[src/rtl/rf_write_arbiter.sv]
// rf_write_arbiter: controller for the single write port of the register file.
// After reset, or on clr_req, it zero-fills every register one per cycle (INIT).
// In RUN it grants the ALU and MEM writeback requesters round-robin.
// Optional feature macro: RF_SCOREBOARD_EN adds a per-register busy scoreboard.
// Without the macro, busy is tied to 0.
module rf_write_arbiter #(
   parameter int DATA_W = 32,
   parameter int ADDR_W = 5,
   parameter int NREG   = 32
) (
   input  logic              CLK,
   input  logic              Reset_n,
   input  logic              clr_req,
   input  logic              alu_valid,
   input  logic [ADDR_W-1:0] alu_addr,
   input  logic [DATA_W-1:0] alu_data,
   output logic              alu_ready,
   input  logic              mem_valid,
   input  logic [ADDR_W-1:0] mem_addr,
   input  logic [DATA_W-1:0] mem_data,
   output logic              mem_ready,
   input  logic              issue_valid,
   input  logic [ADDR_W-1:0] issue_addr,
   output logic [NREG-1:0]   busy,
   output logic              RegWrite,
   output logic [ADDR_W-1:0] R_W,
   output logic [DATA_W-1:0] W,
   output logic              init_done
);

   localparam logic [0:0] ST_INIT = 1'b0;
   localparam logic [0:0] ST_RUN  = 1'b1;
   localparam logic [ADDR_W-1:0] LAST_REG = ADDR_W'(NREG - 1);

   logic [0:0]        state;
   logic [ADDR_W-1:0] cnt;
   logic              prio;      // 0: ALU wins a tie, 1: MEM wins a tie
   logic              alu_win;
   logic              mem_win;
   logic              grant_en;
   logic              xfer;
   logic [ADDR_W-1:0] wr_addr;
   logic [DATA_W-1:0] wr_data;

   // Winner selection and combinational readies; no grants in INIT or while clearing
   always_comb begin
      alu_win   = alu_valid & (~mem_valid | ~prio);
      mem_win   = mem_valid & ~alu_win;
      grant_en  = (state == ST_RUN) & ~clr_req;
      alu_ready = grant_en & alu_win;
      mem_ready = grant_en & mem_win;
      xfer      = alu_ready | mem_ready;
      wr_addr   = mem_ready ? mem_addr : alu_addr;
      wr_data   = mem_ready ? mem_data : alu_data;
   end

   // Zero-fill sequencer, registered write port and round-robin pointer
   always_ff @(posedge CLK or negedge Reset_n) begin
      if (!Reset_n) begin
         state     <= ST_INIT;
         cnt       <= '0;
         prio      <= 1'b0;
         RegWrite  <= 1'b0;
         R_W       <= '0;
         W         <= '0;
         init_done <= 1'b0;
      end else if (state == ST_INIT) begin
         RegWrite <= 1'b1;
         R_W      <= cnt;
         W        <= '0;
         cnt      <= cnt + 1'b1;
         if (cnt == LAST_REG) begin
            state     <= ST_RUN;
            init_done <= 1'b1;
         end
      end else if (clr_req) begin
         state     <= ST_INIT;
         cnt       <= '0;
         init_done <= 1'b0;
         RegWrite  <= 1'b0;
      end else if (xfer) begin
         // r0 is hardwired: the handshake completes but the write is dropped
         RegWrite <= (wr_addr != '0);
         R_W      <= wr_addr;
         W        <= wr_data;
         prio     <= alu_ready;   // the loser gets the next tie
      end else begin
         RegWrite <= 1'b0;
      end
   end

`ifdef RF_SCOREBOARD_EN
   logic [NREG-1:0] busy_set;
   logic [NREG-1:0] busy_clr;

   // Per-edge set/clear masks; r0 is never tracked
   always_comb begin
      busy_set = '0;
      busy_clr = '0;
      if (state == ST_RUN && issue_valid && issue_addr != '0)
         busy_set[issue_addr] = 1'b1;
      if (xfer)
         busy_clr[wr_addr] = 1'b1;
   end

   // Pending-write scoreboard; a new issue beats a same-edge writeback
   always_ff @(posedge CLK or negedge Reset_n) begin
      if (!Reset_n)
         busy <= '0;
      else if (state == ST_RUN && clr_req)
         busy <= '0;
      else
         busy <= (busy & ~busy_clr) | busy_set;
   end
`else
   logic unused_issue;

   assign busy         = '0;
   assign unused_issue = ^{issue_valid, issue_addr};
`endif

endmodule

[config.mk]
export PLATFORM = asap7
export DESIGN_NAME = rf_write_arbiter
export DESIGN_NICKNAME = d
export VERILOG_FILES = /design/src/rtl/rf_write_arbiter.sv
export SDC_FILE = /design/constraint.sdc
export NUM_CORES = 1
export LEC_CHECK = 0
export BUFFER_PORTS_ARGS = -buffer_cell BUFx2_ASAP7_75t_R
export CORE_MARGIN = 0.5
export CORE_UTILIZATION = 37
export CORNER = TC
export DETAILED_ROUTE_END_ITERATION = 8
export GPL_TIMING_DRIVEN = 0
export HOLD_SLACK_MARGIN = 3.0
export MAX_ROUTING_LAYER = M5
export PLACE_DENSITY = 0.76
export RECOVER_POWER = 25
export REMOVE_ABC_BUFFERS = 1
export SLEW_MARGIN = 10
export SYNTH_ARGS = -nofsm -noshare
export SYNTH_HDL_FRONTEND = slang
export SYNTH_SLANG_ARGS = --single-unit
[constraint.sdc]
# times in ps, capacitances in fF
create_clock -name CLK -period 390 [get_ports CLK]
set_input_delay 39 -clock CLK [delete_from_list [all_inputs] [get_ports CLK]]
set_output_delay 39 -clock CLK [all_outputs]
set_load 2 [all_outputs]
Word-level counts from Yosys, hierarchy flattened
Index checks and enable logic that the tools add are counted.
- register bits after elaboration: 46
- bits in latches: 0
- RAM bits: 0
- bits in read-only memories: 0
- output and inout bits: 73
- memories kept: 0
- add/sub/neg operators: 1
- multiply operators: 0
- divide/modulo/power cells: 0
- magnitude comparators: 0
- equal/unequal tests: 4
- shift operators: 0
- mux-type cells: 19
- bitwise gates (word level): 11
- reductions and logical operators: 5
- operators with widths (operator ; number):
    two-way mux 32 bit ; 4
    two-way mux 5 bit ; 6
    two-way mux 1 bit ; 9
    adder 5 x 1 -> 5 bit (second input constant) ; 1
    AND 1 bit ; 5
    == test 5 bit (second input constant) ; 1
    nonzero test 5 bit ; 1
    inequality test 2 bit (second input constant) ; 2
    NOT 1 bit ; 4
    AND reduction 2 bit ; 2
    AND reduction 3 bit ; 1
    inequality test 2 x 1 -> 1 bit (second input constant) ; 1
    bitwise OR 1 bit ; 2
    nonzero test 2 bit ; 1

Depth between registers and ports, before layout
Gate-level depths: netlist of the first run.
- word-level depth: 11
- mapped depth: 7
- mapped depth without buffers: 5

Least setup slack after synthesis of the first run
Ideal clock, no wire load.
- kind: reg-to-reg
- from: register state
- to: register W[23]
- data arrival time: 218.5 ps
- slack: 150.5 ps
- cell stages (with the launch flop): 7
- path buffers: 2
- period minus slack after synthesis: 239.5 ps
- path through: DFFASRHQNx1 -> BUFx6f -> OR2x6 -> AO21x2 -> BUFx6f -> AO221x2 -> NAND2x2
- word-level cells in the longest chain between the ends: 6
- elaborated cells on any way between the ends: 11
- those cells by class: eq/ne (2); mux (4); bitwise (4); reduce/logical (1)
- ends and longest elaborated chain (element ; line ; RTL):
    from (decl) ; 35 ; logic [0:0] state;
    from (signal assigned) ; 60 ; state <= ST_INIT;
    from (signal assigned) ; 73 ; state <= ST_RUN;
    from (signal assigned) ; 77 ; state <= ST_INIT;
    AND 1 bit ; 49 ; grant_en = (state == ST_RUN) & ~clr_req;
    AND 1 bit ; 51 ; mem_ready = grant_en & mem_win;
    two-way mux 32 bit ; 54 ; wr_data = mem_ready ? mem_data : alu_data;
    two-way mux 32 bit ; 81 ; end else if (xfer) begin
    two-way mux 32 bit ; 76 ; end else if (clr_req) begin
    two-way mux 32 bit ; 67 ; end else if (state == ST_INIT) begin
    to (signal assigned) ; 85 ; W <= wr_data;
    to (decl) ; 27 ; output logic [DATA_W-1:0] W,
Several ways; a longest one is shown, not always the timed one. The select of a mux whose other input is x is not followed.
A chain may end at the register's enable or synchronous reset.

Worst setup path in the final report of the first run
- from: register state
- to: output alu_ready
- word-level cells in the longest chain between the ends: 2
- ends and longest elaborated chain (element ; line ; RTL):
    AND 1 bit ; 49 ;
    AND 1 bit ; 50 ; alu_ready = grant_en & alu_win;
    to (decl) ; 17 ; output logic alu_ready,
Every way passes these cells.

==> results of run 1 <==
[sequential cells by signal (all words and copies together) (netlist names)]
name	cells
R_W	5
init_done	1
RegWrite	1
state	1
cnt	5
prio	1
W	32
[report_power, final]
| part | internal, uW | switching (uW) | total, uW |
|---|---|---|---|
| clock network | 45.0 | 44.2 | 89.2 |
| registers | 131 | 21.9 | 153 |
| logic | 75.2 | 86.5 | 162 |
| total | 252 | 153 | 404 |
[stage by stage]
stage               area, um^2  std cells  power [uW]  TNS (ps)  setup slack, ps
global placement          52.9        580         312     -2800            -90.8
global route              54.3        592         422         0             13.2
finish                    54.3        592         404         0             26.6
detailed placement        53.2        582         318         0             52.2
CTS                       54.3        591         407         0             29.4
floorplan                 42.0        383         266      -105            -7.28
[cells in the final DEF, fill, tap and decap left out, types with 2 or more instances in the layout]
cell type | Yosys | layout
BUFx2 | 46 | 122
INVx1 | 104 | 104
DFFASRHQNx1 | 46 | 46
TIEHIx1 | 1 | 46
OR3x1 | 32 | 32
TIELOx1 | 1 | 32
NAND2x1 | 31 | 31
AO221x1 | 31 | 31
AO21x1 | 14 | 14
AND2x2 | 7 | 7
AND4x1 | 5 | 5
AO32x1 | 5 | 5
BUFx4 | 0 | 5
OR4x1 | 4 | 4
OAI21x1 | 4 | 4
OA21x2 | 3 | 3
OA211x2 | 3 | 3
NOR2x1 | 2 | 2
AOI211x1 | 2 | 2
OAI22x1 | 2 | 2
OR2x2 | 2 | 2
BUFx6f | 6 | 2
[final cells by class]
class / count / area share
tie: 78 / 0.0628
inverter: 105 / 0.0853
sequential: 46 / 0.321
multi-input combinational: 154 / 0.304
timing repair buffer: 123 / 0.168
clock buffer: 8 / 0.0177
tap: 78 / 0.0419
[metal layers]
| metal | track usage | vias to the layer above | wire length (um) |
|---|---|---|---|
| M4 | 0.0266 | 85 | 91 |
| M1 | - | 1348 | - |
| M5 | 0.0287 | 0 | 54 |
| M2 | 0.184 | 1831 | 351 |
| M7 | - | - | 0 |
| M3 | 0.168 | 234 | 442 |
| M6 | - | 0 | 0 |
[cells by family after synthesis]
kind of cell / Yosys count / synth area share
flops: 46 / 0.406
compound gates: 68 / 0.203
simple gates: 86 / 0.181
other cells: 2 / 0.00204
buf+inv: 158 / 0.208
[critical path: stages (launching register included)]
cell and delay, ps:
DFFASRHQNx1 105, OR2x6 49, AO211x2 59, INVx1 21, BUFx2 25
[how the worst max path moves through the flow]
stage           endpoint  depth (start not counted)  slack (ps)  start
2_1_floorplan      W[23]                          4          -7  state
3_3_place_gp       W[23]                          4         -91  state
3_5_place_dp       W[23]                          4          52  state
4_1_cts        alu_ready                          4          29  state
5_1_grt        alu_ready                          4          13  state
6_report       alu_ready                          4          27  state
==> summary.md, run 1 <==
| Metric | Value |
|---|---|
| Clk buf depth | 2 |
| R2R depth | 4 |
| Top cell type by total area after synthesis | DFFASRHQNx1 |
| Critical path startpoint category | flop |
| Synthesized area | 43.0 um^2 |
| H-tree Lvls | 2 |
| Most common cell in the netlist | INVx1 |
| Worst-margin pin slew | 206 ps |
| Status | complete, no violations |
| First-pass DRT Iterations | 4 |
| Multi-input gate area | 16.5 um^2 |
| Syn Area/Cell | 0.119 um^2 |
| Share of cells above drive strength 1 | 0.296 |
| Crit-path max FO | 29 |
| Pin count of the biggest net entering global routing | 47 |
| Fin. Hold Viols | 0 |
| GP Congestion | 0.560 |
| MaxCap Viol Count | 0 |
| DR DRC count | 0 |
| Number of global-route vias before repair | 3,431 |
| Row cnt | 39 |
| Clk slew on worst S/H paths | 26 ps |
| Root buf cell | BUFx4 |
| Syn Inst Count | 360 |
| Synth cell count leaders | INVx1, BUFx2, DFFASRHQNx1 |
| Reg2reg end | W[23] |
| Core ar. | 113 um^2 |
| Pwr/cell area | 7440 mW/mm^2 |
| Yosys reg bits | 46 |
| Hold Crit Start | clr_req |
| Fin util | 0.483 |
| Routed WL per cell | 1.59 um |
| Worst R2R Start | state |
| Die extent in x | 11.8 um |
| Die ar. | 139 um^2 |
| Hold path cells | 3 |
| Final WL | 939 um |
| Leakage | 0.0368 uW |
| Grt total ovfl | 0 |
| # setup viols final | 0 |
| Seq/Total Area, Yosys | 0.406 |
| Sequential standard cell area | 17.4 um^2 |
| RSZ-0062 raised after global routing | no |
| CTS tree | built |
| Top cells by area, synth | DFFASRHQNx1, INVx1, AO221x1 |
| Worst Hold Class | in2reg |
| DR vias/cell | 5.91 |
| Fmax | 2.75 GHz |
| Synth unique cells | 30 |
| Worst slew margin | 0.358 |
| Initial detailed-routing violation count | 88 |
| Ys flop type | DFFASRHQNx1 |
| Vias | 3,498 |
| CTS Buf Count | 5 |
| Critical path required time | 351 ps |
| PortBufs | 119 |
| Post-synth ARST share | 1.00 |
| Chip height | 11.8 um |
| CP Class | reg2out |
| Worst hold path endpoint | init_done |
| Area share of the largest cell type after synthesis | 0.406 |
| Post-Route Skew | 3.07 ps |
| Final period util | 0.932 |
| Worst hold margin | 5.41 ps |
| Gr usage total | 0.108 |
| R2R setup slack | 47 ps |
| # resized after CTS | 0 |
| Synth warnings | 1 |
| Starting Density | 0.382 |
| Peak supply drop | 3.22 mV |
| Crit path capture type | primary output |
| Detail Route Antenna Nets | 0 |
| Nets | 598 |
| Clk Latency, worst-skew pair | 58 ps |
| Critical Path AT | 324 ps |
| Io pins | 158 |
| CTS Hold Bufs | 1 |
| Min cycle time layout | 363 ps |
| Buffer count from post-CTS setup fixing | 0 |
| Final Max Slew Viols | 0 |
| Inserted Diodes | 0 |
| First-pass GRT wire length | 1.51 mm |
| Clk sink count | 46 |
| Area growth syn-to-layout | 26.4% |
| Post-detail-place hpwl | 691 um |
| Fillers | 614 |
No activity file was read; power rests on OpenSTA's default activity.
==> inputs of run 2 (changes only) <==
--- a/config.mk
+++ b/config.mk
@@ -6,6 +6,8 @@
 export NUM_CORES = 1
 export LEC_CHECK = 0
 export BUFFER_PORTS_ARGS = -buffer_cell BUFx2_ASAP7_75t_R
+export CELL_PAD_IN_SITES_DETAIL_PLACEMENT = 1
+export CELL_PAD_IN_SITES_GLOBAL_PLACEMENT = 1
 export CORE_MARGIN = 0.5
 export CORE_UTILIZATION = 37
 export CORNER = TC
@@ -13,7 +15,7 @@
 export GPL_TIMING_DRIVEN = 0
 export HOLD_SLACK_MARGIN = 3.0
 export MAX_ROUTING_LAYER = M5
-export PLACE_DENSITY = 0.76
+export PLACE_DENSITY = 0.95
 export RECOVER_POWER = 25
 export REMOVE_ABC_BUFFERS = 1
 export SLEW_MARGIN = 10
==> summary.md, run 2 (same netlist as run 1, synthesis figures left out) <==
| Metric | Value |
|---|---|
| Setup ws final | 13.1 ps (-13.5 ps) |
| Critical path required time | 351 ps (about the same) |
| CTS Buf Count | 5 (unchanged) |
| # setup viols final | 0 (unchanged) |
| R2R depth | 4 (unchanged) |
| Fmax | 2.65 GHz (-3.6%) |
| Inserted Diodes | 0 (unchanged) |
| Clk sink count | 46 (unchanged) |
| First-pass DRT Iterations | 4 (unchanged) |
| PortBufs | 119 (unchanged) |
| Crit-path max FO | 29 (unchanged) |
| Number of global-route vias before repair | 3,741 (+9.0%) |
| Fin. Hold Viols | 0 (unchanged) |
| DP Worst Slack | 36.8 ps (-15.4 ps) |
| Status | complete, no violations |
| Final Power | 388 uW (-4.1%) |
| Reg with most FFs | W |
| H-tree Lvls | 2 (unchanged) |
| MaxCap Viol Count | 0 (unchanged) |
| Routed WL per cell | 1.74 um (+10%) |
| Hold path cells | 3 (unchanged) |
| Fillers | 847 (+38%) |
| Crit path capture type | primary output |
| Detail Route Antenna Nets | 0 (unchanged) |
| Most frequent cells in the layout | BUFx2, INVx1, DFFASRHQNx1, TIEHIx1 |
| Vias | 3,588 (+2.6%) |
| Critical Path AT | 338 ps (+13 ps) |
| Most common cell after layout, fill and taps aside | BUFx2 |
| R2R setup slack | 34 ps (-13 ps) |
| Post-Route Skew | 3.53 ps (+0.460 ps) |
| Crit path largest cell delay | 113 ps (+8 ps) |
| CP Class | reg2out |
| Core ar. | 113 um^2 (unchanged) |
| Nets | 597 (-0.17%) |
| Gr usage total | 0.120 (+0.0113) |
| Final Max Slew Viols | 0 (unchanged) |
| Die extent in x | 11.8 um (unchanged) |
| Root buf cell | BUFx4 |
| First-pass GRT wire length | 1.66 mm (+10%) |
| Clk Latency, worst-skew pair | 57 ps (about the same) |
| Post-detail-place hpwl | 793 um (+15%) |
| DR vias/cell | 6.08 (+2.9%) |
| Peak supply drop | 2.74 mV (-15%) |
| DR DRC count | 0 (unchanged) |
| Min cycle time layout | 377 ps (+13.5 ps) |
| Pwr/cell area | 7190 mW/mm^2 (-3.4%) |
| Critical path startpoint category | flop |
| GP Congestion | 0.571 (+2.0%) |
| # resized after CTS | 0 (unchanged) |
| Hold Crit Start | mem_data[28] |
| Worst Hold Class | in2reg |
| Max FFs per register | 32 (unchanged) |
| Share of cells above drive strength 1 | 0.293 (-0.00275) |
| Area growth syn-to-layout | 25.5% |
| Row cnt | 39 (unchanged) |
| Initial detailed-routing violation count | 104 (+18%) |
| Reg2reg end | W[23] |
| Worst R2R Start | state |
| Post-route setup TNS | 0 ps (unchanged) |
| Worst hold path endpoint | W[28] |
| Chip height | 11.8 um (unchanged) |
| Starting Density | 0.382 (unchanged) |
| Sequential standard cell area | 17.4 um^2 (unchanged) |
| Io pins | 158 (unchanged) |
| Clk slew on worst S/H paths | 25 ps (about the same) |
| Biggest regs | W x32, R_W x5, cnt x5 |
| Leakage | 0.0363 uW (-1.5%) |
| Critical path, cell by cell | OR2x6 -> AO211x2 -> INVx1 -> BUFx2 |
| Worst-margin pin slew | 209 ps (+2.96 ps) |
| Die ar. | 139 um^2 (unchanged) |
| Grt total ovfl | 0 (unchanged) |
| Final WL | 1.03 mm (+9.6%) |
| Clk buf depth | 2 (unchanged) |
| Worst slew margin | 0.348 (-0.00925) |
| Multi-input gate area | 16.5 um^2 (unchanged) |
| Final period util | 0.966 (+0.0346) |
| RSZ-0062 raised after global routing | no |
| Pin count of the biggest net entering global routing | 47 (unchanged) |
| CTS tree | built |
| Slowest-stage cell, CP | DFFASRHQNx1 |
run 2: layout make-up:
cell class | instances | area share
sequential | 46 | 0.323
multi-input combinational | 154 | 0.306
timing repair buffer | 122 | 0.168
inverter | 105 | 0.0859
tie | 78 | 0.0632
tap | 78 | 0.0422
clock buffer | 7 | 0.0122
run 2: worst max-delay path by stage:
stage | from | end | slack, ps | cells past startpoint
after floorplan | state | W[23] | -7 | 4
after global placement | state | W[23] | -88 | 4
after detailed placement | state | W[16] | 37 | 4
after CTS | state | alu_ready | 18 | 4
after global routing | state | alu_ready | 2 | 4
final | state | alu_ready | 13 | 4
run 2: per-stage QoR:
stage	hold WS [ps]	area, um^2	utilization	instances
detailed placement	68.1	53.2	0.473	582
finish	5.61	54.0	0.479	590
global route	4.42	54.0	0.479	590
global placement	68.1	52.9	0.470	580
floorplan	17.8	42.0	-	383
CTS	4.41	54.0	0.479	590
run 2: timing repair:
action                                 CTS  global route
setup buffers                            0             0
hold buffers                             1             0
endpoints found under the hold margin    1             0
run 2: critical path, delay by kind of cell, from the launching register on:
kind,cells,cell delay [ps]
AOI/OAI and AO/OA,1,62
and+or+nand+nor,1,47
buffers and inverters,2,45
DFF,1,113
run 2: layer usage:
layer	up-vias	track usage	wire [um]
M1	1345	-	-
M2	1892	0.191	358
M3	266	0.199	531
M4	85	0.0284	89
M5	0	0.0287	51
M6	0	-	0
M7	-	-	0
run 2: power by group:
group          internal (uW)  leakage [uW]  total, uW  switching, uW
Clock                   28.4      0.000733       70.6           42.2
Combinational           75.2        0.0286        163           88.0
Sequential               132       0.00697        154           22.5
Total                    235        0.0363        388            153
